$ cat src/rtl/imem_loader_pkg.sv
// -----------------------------------------------------------------------------
// imem_loader_pkg
// Shared definitions for the instruction-memory program loader:
//   - state_t           : loader FSM states
//   - LEN_BYTES         : bytes in the length header (16-bit word count)
//   - WORD_BYTES        : bytes per instruction word
//   - LEN_W             : width of the length header / word counter
//   - MAX_WORDS_DEFAULT : default largest accepted program length in words
// -----------------------------------------------------------------------------
package imem_loader_pkg;

    typedef enum logic [2:0] {
        S_IDLE   = 3'd0,
        S_LEN_LO = 3'd1,
        S_LEN_HI = 3'd2,
        S_DATA   = 3'd3,
        S_WRITE  = 3'd4,
        S_DONE   = 3'd5,
        S_ERR    = 3'd6
    } state_t;

    localparam int LEN_BYTES         = 2;
    localparam int WORD_BYTES        = 4;
    localparam int LEN_W             = 8 * LEN_BYTES;
    localparam int MAX_WORDS_DEFAULT = 16384;

endpackage

$ cat src/rtl/imem_loader_byte_packer.sv
// -----------------------------------------------------------------------------
// byte_packer
// Packs a little-endian byte stream into WORD_BYTES-wide words. Byte k of a
// word lands in bits [8k+7:8k]; the byte counter wraps after the last byte.
// Ports:
//   i_clk        clock
//   i_rst_n      asynchronous active-low reset (clears counter and word)
//   i_clear      synchronous clear of counter and word (new load)
//   i_accept     a byte is transferred this cycle
//   i_byte       the byte being transferred
//   o_word       assembled word (held until overwritten)
//   o_word_full  one-cycle pulse when the last byte of a word is accepted
// -----------------------------------------------------------------------------
module byte_packer
    import imem_loader_pkg::*;
(
    input  logic                    i_clk,
    input  logic                    i_rst_n,
    input  logic                    i_clear,
    input  logic                    i_accept,
    input  logic [7:0]              i_byte,
    output logic [8*WORD_BYTES-1:0] o_word,
    output logic                    o_word_full
);

    localparam int CNT_W = $clog2(WORD_BYTES);

    logic [CNT_W-1:0] r_cnt;

    always_ff @(posedge i_clk or negedge i_rst_n) begin
        if (!i_rst_n) begin
            r_cnt <= '0;
        end else if (i_clear) begin
            r_cnt <= '0;
        end else if (i_accept) begin
            r_cnt <= r_cnt + 1'b1;  // natural wrap after the last byte
        end
    end

    // One register per byte lane; a lane loads only when the counter points at it.
    for (genvar gi = 0; gi < WORD_BYTES; gi++) begin : g_lane
        logic [7:0] r_lane;

        always_ff @(posedge i_clk or negedge i_rst_n) begin
            if (!i_rst_n) begin
                r_lane <= '0;
            end else if (i_clear) begin
                r_lane <= '0;
            end else if (i_accept && (r_cnt == CNT_W'(gi))) begin
                r_lane <= i_byte;
            end
        end

        assign o_word[8*gi +: 8] = r_lane;
    end

    assign o_word_full = i_accept && !i_clear && (r_cnt == CNT_W'(WORD_BYTES - 1));

endmodule

$ cat src/rtl/imem_loader.sv
// -----------------------------------------------------------------------------
// imem_loader
// Loads a program into instruction memory from a byte stream and holds the CPU
// in reset until the load completes. Stream: 16-bit word count N (LSB first),
// then N little-endian 32-bit words written to word addresses 0..N-1.
// Ports:
//   i_clk         clock
//   i_rst_n       asynchronous active-low reset
//   i_start       one-cycle pulse starting a load (honoured in IDLE/DONE/ERR)
//   i_in_valid    stream byte valid
//   i_in_data     stream byte
//   o_in_ready    loader accepts a byte this cycle (decoded from state)
//   o_imem_we     instruction-memory write strobe, one cycle per word
//   o_imem_addr   word address of the write
//   o_imem_wdata  word to write
//   o_cpu_hold    CPU held in reset; low only once a load is done
//   o_done        load completed (sticky level)
//   o_err         length header exceeded MAX_WORDS (sticky level)
// -----------------------------------------------------------------------------
module imem_loader
    import imem_loader_pkg::*;
#(
    parameter int ADDR_W    = 14,
    parameter int MAX_WORDS = MAX_WORDS_DEFAULT
) (
    input  logic              i_clk,
    input  logic              i_rst_n,
    input  logic              i_start,
    input  logic              i_in_valid,
    input  logic [7:0]        i_in_data,
    output logic              o_in_ready,
    output logic              o_imem_we,
    output logic [ADDR_W-1:0] o_imem_addr,
    output logic [31:0]       o_imem_wdata,
    output logic              o_cpu_hold,
    output logic              o_done,
    output logic              o_err
);

    state_t           r_state;
    state_t           w_state_next;
    logic [LEN_W-1:0] r_len;
    logic [LEN_W-1:0] r_word_cnt;

    logic             w_xfer;
    logic             w_start_ok;
    logic             w_word_full;
    logic [LEN_W-1:0] w_len_full;
    logic             w_len_too_big;
    logic             w_last_word;

    assign w_xfer        = i_in_valid && o_in_ready;
    assign w_start_ok    = i_start &&
                           ((r_state == S_IDLE) || (r_state == S_DONE) || (r_state == S_ERR));
    // High byte arrives in LEN_HI; decide on the complete count in that same cycle.
    assign w_len_full    = {i_in_data, r_len[7:0]};
    assign w_len_too_big = ({16'd0, w_len_full} > 32'(MAX_WORDS));
    assign w_last_word   = ((r_word_cnt + LEN_W'(1)) == r_len);

    byte_packer u_packer (
        .i_clk       (i_clk),
        .i_rst_n     (i_rst_n),
        .i_clear     (w_start_ok),
        .i_accept    (w_xfer && (r_state == S_DATA)),
        .i_byte      (i_in_data),
        .o_word      (o_imem_wdata),
        .o_word_full (w_word_full)
    );

    // State register
    always_ff @(posedge i_clk or negedge i_rst_n) begin
        if (!i_rst_n) begin
            r_state <= S_IDLE;
        end else begin
            r_state <= w_state_next;
        end
    end

    // Next state and state-decoded outputs
    always_comb begin
        w_state_next = r_state;
        o_in_ready   = 1'b0;
        o_imem_we    = 1'b0;
        o_done       = 1'b0;
        o_err        = 1'b0;
        o_cpu_hold   = 1'b1;

        case (r_state)
            S_IDLE: begin
                if (i_start) w_state_next = S_LEN_LO;
            end
            S_LEN_LO: begin
                o_in_ready = 1'b1;
                if (w_xfer) w_state_next = S_LEN_HI;
            end
            S_LEN_HI: begin
                o_in_ready = 1'b1;
                if (w_xfer) begin
                    if (w_len_full == '0)  w_state_next = S_DONE;
                    else if (w_len_too_big) w_state_next = S_ERR;
                    else                    w_state_next = S_DATA;
                end
            end
            S_DATA: begin
                o_in_ready = 1'b1;
                if (w_word_full) w_state_next = S_WRITE;
            end
            S_WRITE: begin
                o_imem_we    = 1'b1;
                w_state_next = w_last_word ? S_DONE : S_DATA;
            end
            S_DONE: begin
                o_done     = 1'b1;
                o_cpu_hold = 1'b0;
                if (i_start) w_state_next = S_LEN_LO;
            end
            S_ERR: begin
                o_err = 1'b1;
                if (i_start) w_state_next = S_LEN_LO;
            end
            default: w_state_next = S_IDLE;
        endcase
    end

    // Length header and word counter
    always_ff @(posedge i_clk or negedge i_rst_n) begin
        if (!i_rst_n) begin
            r_len      <= '0;
            r_word_cnt <= '0;
        end else begin
            if (w_start_ok) begin
                r_word_cnt <= '0;
            end
            if ((r_state == S_LEN_LO) && w_xfer) begin
                r_len[7:0] <= i_in_data;
            end
            if ((r_state == S_LEN_HI) && w_xfer) begin
                r_len[15:8] <= i_in_data;
                r_word_cnt  <= '0;
            end
            if (r_state == S_WRITE) begin
                r_word_cnt <= r_word_cnt + LEN_W'(1);
            end
        end
    end

    assign o_imem_addr = r_word_cnt[ADDR_W-1:0];

endmodule

$ cat config.mk
export PLATFORM = ihp-sg13g2
export DESIGN_NAME = imem_loader
export DESIGN_NICKNAME = d
export VERILOG_FILES = /design/src/rtl/imem_loader_pkg.sv /design/src/rtl/imem_loader_byte_packer.sv /design/src/rtl/imem_loader.sv
export SDC_FILE = /design/constraint.sdc
export NUM_CORES = 1
export LEC_CHECK = 0
export BUFFER_PORTS_ARGS = -buffer_cell sg13g2_buf_2
export CAP_MARGIN = 0
export CORE_UTILIZATION = 52
export DETAILED_ROUTE_END_ITERATION = 7
export GPL_ROUTABILITY_DRIVEN = 0
export PLACE_DENSITY = 0.76
export SLEW_MARGIN = 20
export SYNTH_ARGS = -nofsm -noshare
export SYNTH_HDL_FRONTEND = slang
export SYNTH_SLANG_ARGS = --single-unit
$ cat constraint.sdc
create_clock -name i_clk -period 1.5 [get_ports i_clk]
set_clock_uncertainty 0.15 [all_clocks]
set_input_delay 0.3 -clock i_clk [delete_from_list [all_inputs] [get_ports i_clk]]
set_output_delay 0.3 -clock i_clk [all_outputs]
set_load 0.005 [all_outputs]
Word level (Yosys, flattened, before mapping) --
Index checks and enable logic that the tools add are counted.
Cells by class: add/sub/neg operators 2, $mul 0, div/mod/pow operators 0, $lt $le $gt $ge 1, eq/ne operators 14, shift operators 0, mux-type cells 26, bitwise gates (word level) 0, reduce and logical (&&, ||, !) cells 26
Operators with widths (count):
- 8-bit 2-to-1 mux | 8
- 16-bit 2-to-1 mux | 3
- 3-bit 2-to-1 mux | 7
- 16-bit by 1-bit adder with 16-bit output, second input constant | 1
- 16-bit == test | 1
- 16-bit by 15-bit > comparator with 1-bit output, second input constant | 1
- 16-bit zero test | 1
- 3-bit case mux with 5 select lines | 1
- 1-bit logical AND | 11
- 2-bit nonzero test | 5
- 3-bit == test, second input constant | 3
- 3-bit by 2-bit == test with 1-bit output, second input constant | 2
- 3-bit OR reduction | 2
- 1-bit 2-to-1 mux | 5
- 2-bit == test, second input constant | 2
- 2-bit 2-to-1 mux | 2
- 2-bit by 1-bit inequality test with 1-bit output, second input constant | 2
- 2-bit inequality test, second input constant | 2
- 4-bit AND reduction | 1
- 3-bit by 1-bit == test with 1-bit output, second input constant | 1
- 3-bit zero test | 1
- 3-bit nonzero test | 1
- 2-bit by 1-bit adder with 2-bit output, second input constant | 1
- 2-bit by 1-bit == test with 1-bit output, second input constant | 1
- other kinds (3) | 4
Word-level totals: register bits 69, latch bits 0, memory bits (writable) 0, bits in read-only memories 0, input port bits 12, logic and storage cells 78, memories kept 0

Logic depth before layout (Yosys ltp) --
Gate-level depths: netlist of the first run.
depth in word-level cells 9, gate-level depth with buffers 10

Cells and area by module --
From an unflattened synthesis of the first run, not the netlist that was laid out.
Second synthesis, totals: cells, all modules 413, area total of the unflattened synthesis 7008.7 um2
Modules (own cells, without submodules):
- imem_loader | instances 1, cells an instance 278, area each 4225.4 um2, seq. area each 1714.6 um2
- byte_packer | instances 1, cells an instance 135, area each 2783.3 um2, seq. area each 1665.6 um2

Worst setup path after synthesis of the first run --
No wires, ideal clock.
kind reg2reg, start reg r_word_cnt[2], end reg r_state[2], arrival 1.190 ns, data required time 1.233 ns, setup slack 0.043 ns, stages on the path, launching flop included 9, clock period less this slack 1.457 ns, path through dfrbpq_1 -> buf_8 -> nand3_1 -> buf_4 -> nor2_2 -> nand4_1 -> xnor2_1 -> nor4_2 -> a21o_1
On the way: cells in the longest elaborated chain, start to end 4
Ends and longest elaborated chain:
- from (decl) | RTL line imem_loader.sv:43 | logic [LEN_W-1:0] r_word_cnt;
- from (signal assigned) | RTL line imem_loader.sv:142 | r_word_cnt <= r_word_cnt + LEN_W'(1);
- 16-bit by 1-bit adder with 16-bit output | RTL line imem_loader.sv:58 | assign w_last_word = ((r_word_cnt + LEN_W'(1)) == r_len);
- 16-bit == test | RTL line imem_loader.sv:58
- 3-bit 2-to-1 mux | RTL line imem_loader.sv:110 | w_state_next = w_last_word ? S_DONE : S_DATA;
- 3-bit case mux with 5 select lines | RTL line imem_loader.sv:88 | case (r_state)
- to (signal assigned) | RTL line imem_loader.sv:75 | r_state <= w_state_next;
- to (decl) | RTL line imem_loader.sv:40 | state_t r_state;
Every way passes these cells. A chain may end at the register's enable or synchronous reset.

Worst setup path after layout of the first run --
start reg r_word_cnt[5], end reg r_state[1]
Same word-level chain as after synthesis.

==> run_results.csv, run 1 <==
group,metric,value,unit
detailed_routing,drc,0,
floorplanning,start_util,0.543,
sta,setup_tns,-7.46,ps
critical_path,path_max_fanout,8,
sta,setup_violations,2,
sta,rsz0062_at_grt,"yes",
grt,grt_pass1_wl,24000,um
clock_tree,cts_made_buffers,17,
clock_tree,cts-root-buf,"buf_4",
pwr,power,6460,uW
grt,grt_util_all_layers,0.0890,
floorplanning,coreArea,0.0133,mm^2
sta,fin_ws,-5.01,ps
yosys,syn_nets,486,
run,maxCapViolations,0,
pwr,p_int,4740,uW
sta,period_minus_slack,1510,ps
yosys,netlist_instances,474,
yosys,ys.flop_type,"dfrbpq_1",
floorplanning,dieHeight,153,um
detailed_routing,vias,3699,
detailed_routing,drtPass1Iterations,5,
finish,area_delta_synth_final,18.1,%
floorplanning,dieArea,0.0234,mm^2
clock_tree,clk_latency,330,ps
worst_hold_path,hp-start,"i_in_data[7]",
pwr,seqPwrFrac,0.522,
critical_path,r2r_setup_slack,-5,ps
sta,drv_fanout,1,
finish,layout-drive-gt1-share,0.192,
finish,antenna_cells,0,
clock_tree,cts_tree,"built",
pwr,sw_frac_of_total,0.265,
yosys,yosysSeqAreaShare,0.468,
yosys,yosys_warnings,1,
grt,grt-ovfl-total,0,
detailed_routing,drt_wl_total,14900,um
floorplanning,row_count,30,
detailed_routing,vias_per_cell,6.23,
sta,fin_crit_sh,1.00,
detailed_routing,drtAntennaViolNets,0,
pwr,pwr-share-clk,0.208,
finish,final_nets,597,
sta,finalMaxSlewViolations,0,
detailed_routing,drt_iter0_markers,282,
sta,slew_headroom,0.870,
pwr,irDropWorstVdd,12200,uV
sta,hold_viol,0,
status,status,"finished with violations",
yosys,synth_seq_cells,69,
pwr,p_leak,0.345,uW
detailed_routing,wl_per_cell,25.1,um
grt,grt_antenna_before_repair,0,
grt,grt_pass1_vias,3669,
placement,place_ws,-76.5,ps
critical_path,end_kind,"register",
clock_tree,postCtsHoldBufs,0,
yosys,synth_cell_types,30,
sta,timing.fmax,0.664,GHz
floorplanning,ios,63,
grt,grt_max_degree,17,
critical_path,worstSetupStartpoint,"r_word_cnt[5]",
critical_path,crit_type,"register to register",
sta,tightest_slew,327,ps
critical_path,r2r_start,"r_word_cnt[5]",
critical_path,cp_data_arrival_time,1560,ps
clock_tree,clkTransAtPathRegs,30,ps
yosys,syn_area,0.00722,mm^2
pwr,p_comb_frac,0.270,
worst_hold_path,hold_path_class,"input pin to register",
status,failed_checks,"max-fanout violations, negative setup slack",
pwr,p_switching,1710,uW
pwr,power.density,758,mW/mm^2
placement,hpwl,11400,um
floorplanning,die_w,153,um
floorplanning,nWellTaps,0,
clock_tree,htree_levels,4,
clock_tree,clockBufferDepth,2,
critical_path,critPathLaunchType,"register",
placement,io_buffers,62,
clock_tree,clock-sinks,69,
yosys,synth.avg_cell_area,15.2,um^2
critical_path,cp.required,1560,ps
## sequential cells by signal, summed over array words and instances, names as in the netlist
| signal | flops |
|---|---|
| r_len | 16 |
| r_state | 3 |
| r_word_cnt | 16 |
| u_packer.g_lane.r_lane | 32 |
| u_packer.r_cnt | 2 |
## power by group through the flow
stage | clock (uW) | sequential (uW) | combinational (uW)
floorplan | 0 | 3270 | 1270
global placement | 0 | 3370 | 1640
detailed placement | 0 | 3380 | 1700
CTS | 1350 | 3370 | 1730
global route | 1440 | 3420 | 1930
finish | 1340 | 3370 | 1750
## repair_timing
item                       CTS  global route
resized for setup           16             9
setup buffers                3             4
gates cloned                 0             0
setup endpoints to repair    5            18
pin swaps                   13            10
## worst max-delay path: stages, from the launching register on
cell	delay, ps
dfrbpq_1	180
nand4_1	180
buf_8	140
nor4_2	150
xnor2_1	120
nand4_1	180
nor4_1	180
a21oi_1	100
## metal layers
layer	vias up	wire, um	global-route usage
Metal5	-	0	0
Metal1	1892	-	-
Metal3	130	6310	0.131
Metal4	0	608	0.00156
Metal2	1677	7980	0.236
## metrics by stage
| step | cell area, um^2 | instances | hold slack [ps] | utilization |
|---|---|---|---|---|
| final | 8530 | 594 | 50.8 | 0.642 |
| after global routing | 8530 | 594 | 38.2 | 0.642 |
| after CTS | 8470 | 590 | 43.8 | 0.638 |
| after detailed placement | 7930 | 560 | 144 | 0.597 |
| after global placement | 7930 | 560 | 137 | 0.597 |
| after floorplan | 7220 | 474 | 132 | - |
## cell usage after synthesis, types with 8 or more instances
| cell type | instances | area, um^2 |
|---|---|---|
| nor2b_1 | 8 | 72.6 |
| mux2_1 | 18 | 327 |
| nand2_1 | 86 | 624 |
| nand3_1 | 16 | 145 |
| buf_1 | 44 | 319 |
| a21oi_1 | 59 | 535 |
| nand2b_1 | 11 | 99.8 |
| o21ai_1 | 32 | 290 |
| nor4_1 | 14 | 152 |
| buf_2 | 11 | 99.8 |
| dfrbpq_1 | 69 | 3380 |
| xnor2_1 | 11 | 160 |
| inv_1 | 9 | 49.0 |
| nor2_1 | 22 | 160 |
| nor3_1 | 9 | 81.6 |
## cell families (layout without fill, tap and decap cells)
kind of cell | after synthesis | after routing | share of synthesized area
AOI/OAI and AO/OA | 102 | 102 | 0.134
DFF | 69 | 69 | 0.468
buffers and inverters | 70 | 190 | 0.0807
muxes | 18 | 18 | 0.0452
xor gates and xnor gates | 16 | 16 | 0.0322
and+or+nand+nor | 199 | 199 | 0.239
## cells in the final DEF (no fill, tap or decap), types with 4 or more instances in the layout
cell	synthesis	routed
nor3_1	9	8
buf_8	3	18
a21oi_1	59	59
o21ai_1	32	32
nand2b_1	11	11
dfrbpq_1	69	66
buf_4	3	4
xnor2_1	11	11
nor2b_1	8	8
nand4_1	7	7
and2_1	6	6
mux2_1	18	18
and3_1	4	4
buf_1	44	75
nand2_1	86	83
xor2_1	5	5
nor2_1	22	20
or2_1	5	5
nand3_1	16	16
inv_1	9	18
nor4_2	2	7
a21o_1	7	7
nor4_1	14	9
buf_2	11	73
## layout make-up
cell class,instances,area (um^2)
Timing Repair Buffer,153,1300
Clock buffer,17,392
Sequential cell,69,3390
Multi-Input combinational cell,335,3330
Fill cell,679,4760
Inverter,9,56.2
Clock inverter,11,59.9
## worst paths after layout
check | end | depth (start not counted)
setup / recovery | r_state[1] | 7
hold / removal | r_len[15] | 2
setup reg to reg | r_state[1] | 7
hold reg to reg | u_packer.g_lane[1].r_lane[6] | 2
max in group asynchronous | r_len[6] | 3
min in group asynchronous | u_packer.g_lane[0].r_lane[0] | 1
(Power assumes the default switching activity.)
==> run 2: changes to the inputs <==
--- a/config.mk
+++ b/config.mk
@@ -8,4 +8,5 @@
 export BUFFER_PORTS_ARGS = -buffer_cell sg13g2_buf_2
 export CAP_MARGIN = 0
+export CORE_ASPECT_RATIO = 0.6
 export CORE_UTILIZATION = 52
 export DETAILED_ROUTE_END_ITERATION = 7
--- a/constraint.sdc
+++ b/constraint.sdc
@@ -3,3 +3,3 @@
 set_input_delay 0.3 -clock i_clk [delete_from_list [all_inputs] [get_ports i_clk]]
 set_output_delay 0.3 -clock i_clk [all_outputs]
-set_load 0.005 [all_outputs]
+set_load 0.1 [all_outputs]
==> run 2 against run 1 <==
The run still ends with max-fanout violations, negative setup slack unresolved. Fmax shrank 4.9%. Worst setup slack worse by 77 ps. Clock power increased by 72%. Global-route usage grew 0.50 points. Die area up 1.2%. Combinational power rose by 53%. Design area rose by 6.9%. Sequential share of layout area fell by 2.5 points. Via count increased by 3.6%. Non-clock buffer count rose by 18. Wire length up 10%. Largest cell class unchanged. Largest power group unchanged.
==> run_results.csv, run 2 (synthesized netlist as in run 1, its figures left out) <==
group,metric,value,unit
critical_path,reg2reg_to,"r_state[2]",
floorplanning,dieArea,0.0236,mm^2
floorplanning,start_util,0.547,
grt,grt_util_all_layers,0.0940,
clock_tree,htree_levels,4,
critical_path,worst_path_most_repeated_cell,"buf_1",
finish,largest_reg_flops,32,
placement,hpwl,12100,um
sta,drv_fanout,1,
finish,layout-drive-gt1-share,0.211,
finish,antenna_cells,0,
critical_path,critPathSlowestCell,"dfrbpq_1",
critical_path,r2r_setup_slack,-80,ps
finish,area_delta_synth_final,26.3,%
status,status,"finished with violations",
clock_tree,cts_tree,"built",
finish,register_area,0.00339,mm^2
floorplanning,ios,63,
critical_path,cp_cell_sequence,"nand4_1, buf_4, buf_1, nor2_2, buf_1, buf_1, and4_1, nor4_1, nor4_2, a21o_1",
run,maxCapViolations,0,
pwr,irDropWorstVdd,22600,uV
detailed_routing,drt_wl_total,16400,um
sta,rsz0062_at_grt,"yes",
sta,setup_tns,-194,ps
clock_tree,clk_latency,290,ps
pwr,power.density,916,mW/mm^2
critical_path,path_delay_family,"simple AND/OR/NAND/NOR gates",
sta,finalMaxSlewViolations,0,
detailed_routing,vias_per_cell,6.26,
finish,mostFrequentLayoutCells,"85 x nand2_1, 82 x buf_2, 79 x buf_1, 64 x dfrbpq_1, 59 x a21oi_1",
detailed_routing,vias,3834,
detailed_routing,drtPass1Iterations,4,
finish,multi_input_area,0.00333,mm^2
sta,slew_headroom,0.906,
grt,grt_antenna_before_repair,0,
worst_hold_path,hold_path_class,"input pin to async pin",
critical_path,critPathBufInv,4,
sta,fin_crit_sh,1.05,
finish,final_common_cell,"nand2_1",
sta,hold_viol,0,
grt,grt_pass1_wl,25400,um
detailed_routing,drc,0,
sta,fin_ws,-82.1,ps
clock_tree,clkTransAtPathRegs,30,ps
pwr,p_leak,0.323,uW
floorplanning,dieHeight,126,um
finish,reg_top3,"u_packer.g_lane.r_lane x32, r_len x16, r_word_cnt x16",
critical_path,cp.required,1520,ps
critical_path,r2r_start,"r_word_cnt[6]",
clock_tree,clock-sinks,69,
detailed_routing,wl_per_cell,26.8,um
placement,io_buffers,62,
sta,setup_violations,3,
grt,grt_max_degree,17,
status,failed_checks,"max-fanout violations, negative setup slack",
floorplanning,die_w,187,um
critical_path,worst_r2r_path_depth,10,
finish,fill_cells,612,
sta,period_minus_slack,1580,ps
clock_tree,cts_made_buffers,17,
grt,grt_pass1_vias,3923,
finish,utilization,0.691,
critical_path,end_kind,"register",
critical_path,crit_type,"register to register",
critical_path,cpPeakStageDelay,180,ps
finish,final_nets,615,
critical_path,path_max_fanout,8,
critical_path,cp_data_arrival_time,1610,ps
floorplanning,row_count,23,
floorplanning,nWellTaps,0,
grt,grt-ovfl-total,0,
finish,regMostFlops,"u_packer.g_lane.r_lane",
detailed_routing,drt_iter0_markers,338,
floorplanning,coreArea,0.0132,mm^2
clock_tree,cts-root-buf,"buf_8",
clock_tree,postCtsHoldBufs,0,
sta,timing.fmax,0.632,GHz
sta,tightest_slew,236,ps
clock_tree,clockBufferDepth,2,
detailed_routing,drtAntennaViolNets,0,
critical_path,critPathLaunchType,"register",
## run 2: area by class of cell
| type | instances | share of cell area |
|---|---|---|
| clock buffers | 17 | 0.0822 |
| clock inverters | 11 | 0.00657 |
| inverters | 9 | 0.00657 |
| multi-input cells | 335 | 0.365 |
| flip-flops and latches | 69 | 0.372 |
| repair buffers | 171 | 0.168 |
## run 2: worst reg2reg max path, stage delays in order (launching register included)
cell,delay (ps)
dfrbpq_1,180
nand4_1,160
buf_4,140
buf_1,90
nor2_2,80
buf_1,90
buf_1,70
and4_1,160
nor4_1,60
nor4_2,140
a21o_1,150
## run 2: worst max path at each step
stage,startpoint,endpoint,slack [ps],cells past startpoint
after detailed placement,r_word_cnt[5],r_state[1],-100,8
final,r_word_cnt[6],r_state[2],-80,10
after global placement,r_word_cnt[6],r_state[1],-10,8
after floorplan,r_state[0],o_done,-10,5
after global routing,r_word_cnt[12],r_state[2],-210,7
after CTS,r_word_cnt[3],r_state[2],-30,8
## run 2: where the power goes
| part | switching, uW | total, uW | internal [uW] |
|---|---|---|---|
| registers | 262 | 3380 | 3120 |
| logic | 1730 | 2670 | 933 |
| clock network | 683 | 2300 | 1620 |
| total | 2680 | 8350 | 5670 |
## run 2: metal layers
metal | wire, um | part of all wire | vias up | track usage
Metal1 | - | - | 1926 | -
Metal2 | 8130 | 0.49 | 1784 | 0.217
Metal3 | 7620 | 0.46 | 118 | 0.159
Metal4 | 579 | 0.035 | 6 | 0.00457
Metal5 | 93 | 0.0057 | - | 0.00212
## run 2: through the flow
step | instances | total power [uW] | hold slack, ps | cell area [um^2] | setup WS [ps]
2_1_floorplan | 474 | 5300 | 147 | 7230 | -10.2
3_3_place_gp | 573 | 5870 | 137 | 8090 | -11.0
3_5_place_dp | 573 | 5940 | 137 | 8090 | -98.6
4_1_cts | 607 | 8340 | 109 | 9050 | -32.1
5_1_grt | 612 | 8700 | 108 | 9120 | -207
6_report | 612 | 8350 | 107 | 9120 | -82.1
## run 2: timing repair
item | in CTS | in global routing
resized for setup | 19 | 7
pin swaps | 15 | 3
endpoints found under the hold margin | 0 | 0
setup endpoints to repair | 6 | 9
setup buffers | 7 | 5
